## config.mk

```make
export PLATFORM = asap7
export DESIGN_NAME = ikaopll_pg_slotctrl
export DESIGN_NICKNAME = d
export VERILOG_FILES = /design/src/rtl/ikaopll_pg_slotctrl.sv
export SDC_FILE = /design/constraint.sdc
export NUM_CORES = 1
export LEC_CHECK = 0
export BUFFER_PORTS_ARGS = -buffer_cell BUFx2_ASAP7_75t_R
export CORE_AREA = 1.5 1.5 9.1 9.3
export CORNER = TC
export CTS_BUF_LIST = BUFx2_ASAP7_75t_R BUFx4_ASAP7_75t_R BUFx8_ASAP7_75t_R
export DETAILED_ROUTE_END_ITERATION = 10
export DIE_AREA = 0 0 10.6 10.8
export PLACE_DENSITY = 0.94
export SYNTH_ARGS = -nofsm -noshare
export SYNTH_HDL_FRONTEND = slang
export SYNTH_SLANG_ARGS = --single-unit
```

## constraint.sdc

```tcl
# times in ps, capacitances in fF
create_clock -name i_EMUCLK -period 439 [get_ports i_EMUCLK]
set_input_delay 43.9 -clock i_EMUCLK [delete_from_list [all_inputs] [get_ports i_EMUCLK]]
set_output_delay 43.9 -clock i_EMUCLK [all_outputs]
set_load 10 [all_outputs]
```

## src/rtl/ikaopll_pg_slotctrl.sv

```systemverilog
// Slot sequencer for the PG: runs the 18-slot frame, turns key-on rising edges into
// per-slot phase reset requests, and serialises the channel 6 carrier phase word LSB first.
module ikaopll_pg_slotctrl #(
   parameter int NUM_CH   = 9,
   parameter int CAP_SLOT = 11
) (
   input  logic              i_EMUCLK,
   input  logic              i_MRST_n,
   input  logic              i_phi1_NCEN_n,
   input  logic              i_CYCLE_SYNC,
   input  logic [NUM_CH-1:0] i_KON,
   input  logic [9:0]        i_PHASEDATA,
   output logic [4:0]        o_SLOT,
   output logic [3:0]        o_CH,
   output logic              o_IS_CARRIER,
   output logic              o_PG_PHASE_RST,
   output logic              o_FRAME_START,
   output logic              o_CH6C2_SDATA,
   output logic              o_CH6C2_SVALID
);

   localparam logic [4:0] LAST_SLOT = 5'(2*NUM_CH - 1);
   localparam logic [4:0] CAP       = 5'(CAP_SLOT);

   logic [4:0]        r_slot;
   logic [NUM_CH-1:0] r_pending;
   logic [NUM_CH-1:0] r_kon_prev;
   logic              r_phase_rst;
   logic              r_frame_start;
   logic [9:0]        r_shift;
   logic [3:0]        r_bitcnt;
   logic              r_sdata;
   logic              r_svalid;

   logic              w_en;
   logic [4:0]        w_next;
   logic              w_fstart;
   logic [NUM_CH-1:0] w_rise;
   logic [NUM_CH-1:0] w_pend_upd;

   assign w_en     = ~i_phi1_NCEN_n;
   assign w_next   = (i_CYCLE_SYNC || (r_slot == LAST_SLOT)) ? 5'd0 : r_slot + 5'd1;
   assign w_fstart = (w_next == 5'd0);
   assign w_rise   = i_KON & ~r_kon_prev;

   // Carrier slot retires the channel's request; a fresh key-on at frame start overrides it.
   always_comb begin
      w_pend_upd = r_pending;
      if (r_slot[0]) begin
         w_pend_upd[r_slot[4:1]] = 1'b0;
      end
      if (w_fstart) begin
         w_pend_upd = w_pend_upd | w_rise;
      end
   end

   always_ff @(posedge i_EMUCLK or negedge i_MRST_n) begin
      if (!i_MRST_n) begin
         r_slot        <= LAST_SLOT;
         r_pending     <= '0;
         r_kon_prev    <= '0;
         r_phase_rst   <= 1'b0;
         r_frame_start <= 1'b0;
      end else if (w_en) begin
         r_slot        <= w_next;
         r_pending     <= w_pend_upd;
         r_phase_rst   <= w_pend_upd[w_next[4:1]];
         r_frame_start <= w_fstart;
         if (w_fstart) begin
            r_kon_prev <= i_KON;
         end
      end
   end

   // Down-counter tracks the remaining valid bits; a capture always restarts it.
   always_ff @(posedge i_EMUCLK or negedge i_MRST_n) begin
      if (!i_MRST_n) begin
         r_shift  <= '0;
         r_bitcnt <= '0;
         r_sdata  <= 1'b0;
         r_svalid <= 1'b0;
      end else if (w_en) begin
         if (r_slot == CAP) begin
            r_shift  <= i_PHASEDATA;
            r_bitcnt <= 4'd10;
            r_sdata  <= i_PHASEDATA[0];
            r_svalid <= 1'b1;
         end else if (r_bitcnt > 4'd1) begin
            r_shift  <= r_shift >> 1;
            r_sdata  <= r_shift[1];
            r_bitcnt <= r_bitcnt - 4'd1;
         end else if (r_bitcnt == 4'd1) begin
            r_bitcnt <= 4'd0;
            r_sdata  <= 1'b0;
            r_svalid <= 1'b0;
         end
      end
   end

   assign o_SLOT         = r_slot;
   assign o_CH           = r_slot[4:1];
   assign o_IS_CARRIER   = r_slot[0];
   assign o_PG_PHASE_RST = r_phase_rst;
   assign o_FRAME_START  = r_frame_start;
   assign o_CH6C2_SDATA  = r_sdata;
   assign o_CH6C2_SVALID = r_svalid;

endmodule
```

; Word level (Yosys, flattened, before mapping)
; Index checks and enable logic that the tools add are counted.
; Widths: inputs -> output; s select.
[word_totals]
register_bits = 41
in_bits = 23
wordCells = 52
output_inout_bits = 14
[classes]
n_reduce_logical = 10
n_bitwise = 6
order_cmp = 4
muxes = 17
eq_ne = 4
n_addsub = 2
[op_table]
columns = op, n
row1 = $mux 10, 2
row2 = $and 9x9->9, 2
row3 = $mux 9, 2
row4 = $not 9->9, 2
row5 = $mux 4, 3
row6 = $lt 4x5->1 const B, 2
row7 = $or 9x9->9, 1
row8 = $mux 1, 7
row9 = $reduce_and 2->1, 3
row10 = $add 5x1->5 const B, 1
row11 = $eq 5x4->1 const B, 1
row12 = $eq 5x5->1 const B, 1
row13 = $logic_not 5->1, 1
row14 = $mux 5, 1
row15 = $bmux 1 s4, 1
row16 = $demux 1 s4, 1
row17 = $eq 4x1->1 const B, 1
row18 = $ge 4x1->1 const B, 1
row19 = $gt 4x1->1 const B, 1
row20 = $reduce_bool 2->1, 2
row21 = $sub 4x1->4 const B, 1
row22 = $reduce_and 3->1, 1
row23 = $reduce_bool 3->1, 1
row24 = $ne 2x2->1 const B, 1
row25 = other kinds (3), 3

; Longest topological paths before layout
; Gate-level depths: netlist of run 1.
[logic_depth]
depth_word = 11
ltp_mapped = 9
ltp_nobuf = 6

; Worst setup path after synthesis of run 1
; OpenSTA, ideal clock, no wires.
[synth_path]
kind = flip-flop to flip-flop
from = register r_slot[1] (netlist: o_SLOT[1])
to = register r_phase_rst (netlist: o_PG_PHASE_RST)
arrival_time_ps = 306.5
slack_ps = 123.9
path_buffers = 0
stages_incl_launch_ff = 7
synth_period_minus_slack_ps = 315.1
cell_sequence = DFFASRHQNx1 INVx1 OR5x1 AO221x1 AO222x2 OA31x2 AO221x2
[synth_via]
elab_chain_cells = 11
elab_cells_between_ends = 17
cone_classes = add/sub: 1 / order compare: 2 / eq/ne: 1 / mux: 7 / bitwise: 3 / reduce/logical: 3
[synth_rtl]
columns = item, line
row1 = from (decl), 25  ; logic [4:0] r_slot;
row2 = from (signal assigned), 65  ; r_slot <= w_next;
row3 = $lt 4x5->1 (implied by the code) / $ge 4x1->1 (equally long branches), 50  ; w_pend_upd[r_slot[4:1]] = 1'b0;
row4 = $logic_and 1x1->1 (implied by the code), 50
row5 = $mux 1 (implied by the code), 50
row6 = $demux 1 s4, 50
row7 = $not 9->9 (no line), n/a
row8 = $and 9x9->9 (no line), n/a
row9 = $mux 9, 49  ; if (r_slot[0]) begin
row10 = $or 9x9->9, 53  ; w_pend_upd = w_pend_upd | w_rise;
row11 = $mux 9, 52  ; if (w_fstart) begin
row12 = $bmux 1 s4 (*), 67  ; r_phase_rst <= w_pend_upd[w_next[4:1]];
row13 = $mux 1 (implied by the code) (*), 67
row14 = to (signal assigned), 67
row15 = to (decl), 28  ; logic r_phase_rst;
; Every way passes the cells marked *; elsewhere a longest branch is shown, timed or not. The select of a mux whose other input is x is not followed.
; A chain may end at the register's enable or synchronous reset.

; Worst setup path after layout of run 1
[layout_path]
from = register r_slot[2] (netlist: o_SLOT[2])
to = register r_kon_prev[6]
[layout_via]
elab_chain_cells = 5
elab_cells_between_ends = 6
cone_classes = add/sub: 1 / eq/ne: 1 / mux: 1 / reduce/logical: 3
[layout_rtl]
columns = item, line
row1 = branches (longest 2 deep; another with $add 5x1->5), n/a
row2 = $mux 5 (*), 42  ; assign w_next = (i_CYCLE_SYNC || (r_slot == LAST_SLOT)) ? 5'd0 : r_slot + 5'd1;
row3 = $logic_not 5->1 (*), 43  ; assign w_fstart = (w_next == 5'd0);
row4 = $reduce_and 2->1 (no line) (*), n/a
row5 = to (signal assigned), 70  ; r_kon_prev <= i_KON;
row6 = to (decl), 27  ; logic [NUM_CH-1:0] r_kon_prev;
; Mark *: on every way between the ends.

==> key figures, run 1 <==
Outcome
  • Status: finished, final reports clean

Clocking
  • Num CTS Buffers: 5
  • Clock slew at reported path FFs: 37 ps
  • Worst-Skew Late Latency: 55 ps
  • Setup bufs post-CTS: 0
  • CTS Hold Bufs: 0
  • CTS tree: built
  • Root Driver: BUFx2
  • Post-CTS Resized: 0
  • H-tree depth: 2
  • Clk buf depth: 2
  • Clock Sinks: 40

Synth
  • Avg Cell Area, Syn: 0.143 um^2
  • Mapped Area: 35.9 um^2
  • Sequential-to-total area share from yosys stat: 0.423
  • Most common cell in the netlist: DFFASRHQNx1
  • Post-synthesis cell count: 251
  • Yosys reg bits: 40
  • Top cells by area, synth: DFFASRHQNx1 42%, NAND2x1 6.8%, OA21x2 6.3%
  • Post-synth top area share: 0.423
  • Most used DFF post-synth: DFFASRHQNx1
  • Dominant cell type by area after synthesis: DFFASRHQNx1
  • Unique cell type count in the Yosys netlist: 39
  • Synth cell count leaders: 40 x DFFASRHQNx1, 28 x NAND2x1, 22 x OA21x2
  • Asr flop ratio synth: 1.00
  • Synthesis Warnings: 1

Layout
  • FF/Latch Area: 15.2 um^2
  • Filler instances: 285
  • Share of cells above drive strength 1: 0.363
  • Post-route cell area: 40.8 um^2
  • Fin cells: 373
  • Multi-input logic area: 17.4 um^2
  • Final core utilization: 0.714
  • Area Growth Syn to Fin: 13.7%
  • Diode count: 0
  • Layout net count: 339

STA
  • RSZ-0062 raised after global routing: false
  • Setup WS post-layout: 82.6 ps
  • Max-slew violations: 0
  • Tcrit/Tclk final: 0.812
  • Worst-Margin Slew: 198 ps
  • Slew headroom: 0.383
  • Crit path time final: 356 ps
  • Final Hold Fails: 0
  • WHS: 6.08 ps
  • Fmax: 2810 MHz
  • Clk_skew: 6.37 ps
  • Total negative slack: 0 ps
  • Final setup fails: 0

Placement
  • Final Wtd Congestion: 0.533
  • Pre-CTS setup slack: 93.1 ps
  • DP Cell Count: 365
  • # port buffers: 36
  • Post-DP Area: 40.2 um^2
  • Dpl hpwl: 511 um

Global routing
  • Pin count of the biggest net entering global routing: 41
  • Remaining Overflow, GRT: 0
  • First-pass GRT wire length: 1090 um
  • Number of global-route vias before repair: 2341
  • All-layer global routing usage: 0.0733

Critical path
  • Crit path max fanout: 18
  • R2r setup slk: 83 ps
  • Critical path class: register to register
  • Req. time, crit path: 477 ps
  • RR Startpoint: o_SLOT[2]
  • RR Endpoint: r_kon_prev[6]
  • Crit path to: r_kon_prev[6]
  • R2R depth: 5
  • Critical path capture point type: register
  • Critical path launch point: o_SLOT[2]
  • Startpoint class of the critical path: register
  • Critical Path AT: 394 ps

Route
  • Initial DRC count: 93
  • First-pass iteration count of the detailed router: 4
  • Total Wirelength: 685 um
  • Drc violations: 0
  • Routed via count: 2616
  • Post-route ant nets: 0
  • Routed wire length on M4: 71 um
  • Wire length per cell: 1.84 um
  • Avg Vias per Cell: 7.01
  • M2 Wirelength: 247 um
  • M3 wire length: 342 um

Min path
  • Hold crit path type: primary input to register

Power
  • PD cells: 8080 mW/mm^2
  • Pleak: 29.5 nW
  • Max IR drop VDD: 2150 uV
  • Pwr Total: 329 uW

Die
  • Die width: 10.6 um
  • Num rows: 28
  • I/O Pins: 37
  • Core box area: 57.2 um^2
  • Die Area: 114 um^2
  • Die height: 10.8 um
  • Initial core utilization: 0.628

Flow run
  • Max-Cap Viols: 0
layout by cell type, fill, tap and decap left out, drive strengths merged, types with 3 or more instances in the layout:
| cell type | instances |
|---|---|
| DFFASRHQN | 40 |
| NAND2 | 29 |
| AOI21 | 13 |
| OA21 | 22 |
| OA211 | 17 |
| OR2 | 4 |
| BUF | 47 |
| AND3 | 16 |
| AO221 | 6 |
| OAI21 | 3 |
| NOR2 | 5 |
| TIEHI | 40 |
| AO21 | 12 |
| OR3 | 6 |
| AND2 | 10 |
| OAI22 | 3 |
| AO32 | 3 |
| INV | 25 |
routing by layer:
layer | share of wire | track usage | vias to the layer above
M1 | - | - | 964
M2 | 0.36 | 0.159 | 1422
M3 | 0.50 | 0.154 | 197
M4 | 0.10 | 0.0223 | 33
M5 | 0.035 | 0.0206 | 0
M6 | 0 | 0 | 0
M7 | 0 | 0 | -
sequential cells by signal, indices dropped and copies added, names as in the netlist:
| register | cells |
|---|---|
| o_PG_PHASE_RST | 1 |
| o_CH6C2_SVALID | 1 |
| r_kon_prev | 9 |
| o_SLOT | 5 |
| o_CH6C2_SDATA | 1 |
| r_pending | 9 |
| o_FRAME_START | 1 |
| r_bitcnt | 4 |
| r_shift | 9 |
how the worst min path moves through the flow:
| stage | startpoint | end | cells after the start |
|---|---|---|---|
| 2_1_floorplan | i_MRST_n | o_SLOT[0] | 0 |
| 5_1_grt | i_KON[0] | r_kon_prev[0] | 2 |
| 4_1_cts | i_KON[0] | r_kon_prev[0] | 2 |
| 3_3_place_gp | r_shift[6] | r_shift[6] | 1 |
| 3_5_place_dp | r_shift[7] | r_shift[7] | 1 |
| 6_report | i_KON[0] | r_kon_prev[0] | 2 |
power by group:
| part | switching (mW) | internal [mW] |
|---|---|---|
| logic | 0.0687 | 0.0562 |
| registers | 0.0245 | 0.129 |
| clock network | 0.0360 | 0.0154 |
| total | 0.129 | 0.200 |
layout make-up:
cell class | count | area share
Inverter | 23 | 0.0286
Timing Repair Buffer | 41 | 0.0751
Clock inverter | 2 | 0.00322
Tap cell | 56 | 0.0400
Tie cell | 40 | 0.0429
Sequential cell | 40 | 0.372
Multi-Input combinational cell | 165 | 0.428
Clock buffer | 6 | 0.0107
kinds of logic after synthesis:
| group | synth area share |
|---|---|
| AND/OR/NAND/NOR | 0.198 |
| buffers and inverters | 0.0898 |
| other | 0.00122 |
| AO/OA/AOI/OAI | 0.275 |
| XOR/XNOR | 0.0134 |
| flip-flops | 0.423 |
worst max-delay path: stages (launching register included):
cell and delay [ps]:
DFFASRHQNx1 122, NOR3x1 52, OA21x2 40, OR2x2 37, NAND2x2 45, OA21x2 37
(Power assumes the default switching activity.)
==> run 2, diff against run 1 <==
--- a/config.mk
+++ b/config.mk
@@ -6,12 +6,12 @@
 export NUM_CORES = 1
 export LEC_CHECK = 0
 export BUFFER_PORTS_ARGS = -buffer_cell BUFx2_ASAP7_75t_R
-export CORE_AREA = 1.5 1.5 9.1 9.3
+export CORE_AREA = 1.5 1.5 9.4 9.6
 export CORNER = TC
 export CTS_BUF_LIST = BUFx2_ASAP7_75t_R BUFx4_ASAP7_75t_R BUFx8_ASAP7_75t_R
 export DETAILED_ROUTE_END_ITERATION = 10
-export DIE_AREA = 0 0 10.6 10.8
-export PLACE_DENSITY = 0.94
+export DIE_AREA = 0 0 10.9 11.1
+export PLACE_DENSITY = 0.89
 export SYNTH_ARGS = -nofsm -noshare
 export SYNTH_HDL_FRONTEND = slang
 export SYNTH_SLANG_ARGS = --single-unit
==> constraint.sdc (replaced) <==
# times in ps, capacitances in fF
create_clock -name i_EMUCLK -period 350 [get_ports i_EMUCLK]
set_input_delay 35 -clock i_EMUCLK [delete_from_list [all_inputs] [get_ports i_EMUCLK]]
set_output_delay 35 -clock i_EMUCLK [all_outputs]
set_load 10 [all_outputs]
==> key figures, run 2 (synthesis results as in run 1) <==
Outcome
  • Status: finished, final reports clean

Layout
  • Diode count: 0
  • Most common cell after layout, fill and taps aside: BUFx2
  • Top Registers: r_kon_prev (9), r_pending (9), r_shift (9)
  • Share of cells above drive strength 1: 0.393
  • Layout net count: 356
  • Filler instances: 307
  • Area Growth Syn to Fin: 17.4%
  • Most frequent cells in the layout: 52 x BUFx2, 40 x DFFASRHQNx1, 40 x TIEHIx1, 28 x NAND2x1, 22 x OA21x2
  • Post-route cell area: 42.1 um^2

STA
  • RSZ-0062 raised after global routing: false
  • Max-slew violations: 0
  • Final Hold Fails: 0
  • Crit path time final: 328 ps
  • Clk_skew: 7.48 ps
  • Total negative slack: 0 ps
  • Fmax: 3050 MHz
  • Slew headroom: 0.586
  • Worst-Margin Slew: 133 ps
  • Tcrit/Tclk final: 0.938
  • Final setup fails: 0

Placement
  • Post-DP Area: 40.8 um^2
  • # port buffers: 36
  • Dpl hpwl: 537 um
  • Final Wtd Congestion: 0.574

Power
  • Max IR drop VDD: 2640 uV
  • Switching pwr: 161 uW
  • Sequential Power Share: 0.460
  • Pleak: 31.2 nW
  • Net Sw Frac: 0.390
  • PD cells: 9790 mW/mm^2
  • Internal power: 251 uW
  • Power share of the clock group: 0.148
  • Logic gate share of total power: 0.392

Critical path
  • Slowest cell on the critical path: DFFASRHQNx1
  • Crit-path cells: AND3x1 -> OA21x2 -> OR2x2 -> AO32x1 -> AND5x1 -> AO221x2
  • Critical path's largest stage delay: 98 ps
  • Crit path max fanout: 10
  • Critical path capture point type: register
  • Critical path class: register to register
  • Critical Path AT: 369 ps
  • Crit-path leading delay family: simple AND/OR/NAND/NOR gates
  • Req. time, crit path: 391 ps
  • Crit path buffers/inverters: 0
  • Startpoint class of the critical path: register

Clocking
  • Setup bufs post-CTS: 0
  • Clock Sinks: 40
  • Clock slew at reported path FFs: 40 ps
  • Post-CTS Resized: 0
  • H-tree depth: 2
  • CTS tree: built
  • Worst-Skew Late Latency: 55 ps
  • Clk buf depth: 2
  • Num CTS Buffers: 5
  • Root Driver: BUFx2

Route
  • First-pass iteration count of the detailed router: 4
  • Drc violations: 0
  • Wire length per cell: 1.77 um
  • Avg Vias per Cell: 6.82
  • Initial DRC count: 87
  • Routed via count: 2667
  • Post-route ant nets: 0
  • Total Wirelength: 691 um

Global routing
  • Remaining Overflow, GRT: 0
  • Number of global-route vias before repair: 2499
  • All-layer global routing usage: 0.0710
  • First-pass GRT wire length: 1160 um
  • Pin count of the biggest net entering global routing: 24

Die
  • Core box area: 61.7 um^2
  • Die width: 10.9 um
  • Die height: 11.1 um
  • Die Area: 121 um^2
  • Num rows: 29
  • Initial core utilization: 0.581
  • I/O Pins: 37

Flow run
  • Max-Cap Viols: 0

Min path
  • Hold crit path type: primary input to async pin
==> run 2: through the flow <==
step                      power [mW]  cells  hold WS (ps)  setup WS, ps   util
after floorplan                0.331    290          8.33          34.9      -
after global placement         0.350    373          51.9          32.7  0.661
after detailed placement       0.353    373          52.7          27.9  0.661
after CTS                      0.413    390          1.00          23.5  0.681
after global routing           0.426    391          1.75          15.3  0.682
final                          0.412    391         0.504          21.7  0.682
==> run 2: cell type report <==
type,instances,area [um^2],area share
Multi-Input combinational cell,165,17.4,0.414
Sequential cell,40,15.2,0.360
Timing Repair Buffer,58,4.39,0.104
Tie cell,40,1.75,0.0416
Tap cell,58,1.69,0.0402
Inverter,23,1.17,0.0277
Clock buffer,5,0.365,0.00866
Clock inverter,2,0.146,0.00346
==> run 2: path summary, 6_finish.rpt <==
kind / startpoint / end / slack, ps / cells after the start
max: o_SLOT[1] / o_PG_PHASE_RST / 22 / 6
min: i_MRST_n / r_pending[4] / 0.5 / 2
max reg2reg: o_SLOT[1] / o_PG_PHASE_RST / 22 / 6
min reg2reg: r_shift[7] / r_shift[7] / 55 / 1
max in group asynchronous: i_MRST_n / r_shift[9] / 263 / 3
min in group i_EMUCLK: i_KON[3] / r_kon_prev[3] / 14 / 3
==> run 2: repair_timing <==
action	CTS	global route
setup endpoints to repair	0	0
hold endpoints to repair	27	1
hold buffers	10	1
==> run 2: metal layers <==
metal / track usage / vias up / wire length [um]
M1: - / 997 / -
M2: 0.161 / 1434 / 237
M3: 0.142 / 212 / 340
M4: 0.0199 / 24 / 88
M5: 0.0210 / 0 / 26
M6: 0 / 0 / 0
M7: 0 / - / 0
==> run 2: power groups by stage <==
stage	registers [mW]	clock network (mW)	logic (mW)
after floorplan	0.186	0	0.145
after global placement	0.193	0	0.157
after detailed placement	0.194	0	0.159
after CTS	0.190	0.0618	0.161
after global routing	0.192	0.0648	0.169
final	0.190	0.0608	0.162
==> run 3, diff against run 2 <==
--- a/config.mk
+++ b/config.mk
@@ -11,7 +11,7 @@
 export CTS_BUF_LIST = BUFx2_ASAP7_75t_R BUFx4_ASAP7_75t_R BUFx8_ASAP7_75t_R
 export DETAILED_ROUTE_END_ITERATION = 10
 export DIE_AREA = 0 0 10.9 11.1
-export PLACE_DENSITY = 0.89
+export PLACE_DENSITY = 0.82
 export SYNTH_ARGS = -nofsm -noshare
 export SYNTH_HDL_FRONTEND = slang
 export SYNTH_SLANG_ARGS = --single-unit
==> key figures, run 3 (synthesis results as in run 1) <==
Global routing
  • Pin count of the biggest net entering global routing: 28
  • Number of global-route vias before repair: 2457
  • All-layer global routing usage: 0.0700
  • Remaining Overflow, GRT: 0
  • First-pass GRT wire length: 1130 um

Route
  • Avg Vias per Cell: 6.96
  • Routed via count: 2742
  • Wire length per cell: 1.77 um
  • Post-route ant nets: 0
  • Total Wirelength: 696 um
  • First-pass iteration count of the detailed router: 3
  • Drc violations: 0
  • Initial DRC count: 114

Layout
  • Fin cells: 394
  • Layout net count: 358
  • Share of cells above drive strength 1: 0.399
  • Top Registers: r_kon_prev (9), r_pending (9), r_shift (9)
  • Final core utilization: 0.688
  • Most common cell after layout, fill and taps aside: BUFx2
  • Most frequent cells in the layout: 56 x BUFx2, 40 x DFFASRHQNx1, 40 x TIEHIx1, 28 x NAND2x1, 22 x OA21x2
  • Area Growth Syn to Fin: 18.5%
  • Post-route cell area: 42.5 um^2
  • Diode count: 0

STA
  • Final Hold Fails: 0
  • Max-slew violations: 0
  • Crit path time final: 329 ps
  • Setup WS post-layout: 21.4 ps
  • Worst-Margin Slew: 146 ps
  • Total negative slack: 0 ps
  • Tcrit/Tclk final: 0.939
  • Fmax: 3040 MHz
  • RSZ-0062 raised after global routing: false
  • WHS: 14.1 ps
  • Final setup fails: 0
  • Slew headroom: 0.542
  • Clk_skew: 5.29 ps

Critical path
  • Crit-path cells: NOR2x1 -> OA211x2 -> AO221x1 -> AO222x2 -> OA31x2 -> AO221x2
  • Critical Path AT: 381 ps
  • Slowest cell on the critical path: DFFASRHQNx1
  • R2R depth: 6
  • Critical path class: register to register
  • RR Startpoint: o_SLOT[0]
  • Crit path to: o_PG_PHASE_RST
  • Critical path launch point: o_SLOT[0]
  • Critical path capture point type: register
  • Startpoint class of the critical path: register
  • R2r setup slk: 21 ps
  • RR Endpoint: o_PG_PHASE_RST
  • Req. time, crit path: 402 ps
  • Critical path's largest stage delay: 105 ps
  • Crit path max fanout: 11

Power
  • Max IR drop VDD: 2520 uV
  • Pleak: 31.7 nW
  • PD cells: 9980 mW/mm^2
  • Pwr Total: 424 uW

Clocking
  • CTS Hold Bufs: 14
  • H-tree depth: 2
  • CTS tree: built
  • Setup bufs post-CTS: 0
  • Root Driver: BUFx2
  • Clk buf depth: 2
  • Worst-Skew Late Latency: 55 ps
  • Clock Sinks: 40
  • Post-CTS Resized: 0
  • Clock slew at reported path FFs: 36 ps
  • Num CTS Buffers: 5

Placement
  • Dpl hpwl: 520 um
  • # port buffers: 36
  • Final Wtd Congestion: 0.567
  • Pre-CTS setup slack: 27.8 ps
  • Post-DP Area: 40.8 um^2
  • DP Cell Count: 372

Outcome
  • Status: finished, final reports clean

Die
  • Die Area: 121 um^2
  • Num rows: 29
  • Die height: 11.1 um
  • Die width: 10.9 um
  • Initial core utilization: 0.581
  • Core box area: 61.7 um^2
  • I/O Pins: 37

Min path
  • Hold crit path type: primary input to register

Flow run
  • Max-Cap Viols: 0
## run 3: area by class of cell
cell class              count  area [um^2]
multi-input cells         165         17.4
fillers                   343         19.2
clock buffers               7        0.612
inverters                  23         1.17
repair buffers             60         4.58
clock inverters             1       0.0875
well taps                  58         1.69
flip-flops and latches     40         15.2
tie cells                  40         1.75
## run 3: worst min-delay path by stage
stage                              start         end  slack, ps  depth (start not counted)
after detailed placement        i_MRST_n   o_SLOT[1]         45                          1
after floorplan                 i_MRST_n   o_SLOT[0]          8                          0
after global routing      i_PHASEDATA[9]  r_shift[9]         10                          3
after global placement          i_MRST_n   o_SLOT[1]         45                          1
final                     i_PHASEDATA[9]  r_shift[9]         14                          3
after CTS                 i_PHASEDATA[9]  r_shift[9]         12                          3
## run 3: worst max-delay path: cells and delay by family (launching register included)
family	cells	cell delay (ps)
AOI/OAI and AO/OA	5	181
DFF	1	105
and+or+nand+nor	1	39
## run 3: where the power goes
part | internal [mW] | switching (mW)
combinational | 0.0739 | 0.0878
sequential | 0.161 | 0.0284
clock | 0.0283 | 0.0446
## run 3: routing by layer
metal	wire length, um	GRT usage	up-vias
M1	-	-	1002
M2	260	0.168	1488
M3	324	0.129	218
M4	80	0.0206	34
M5	30	0.0247	0
M6	0	0	0
M7	0	0	-
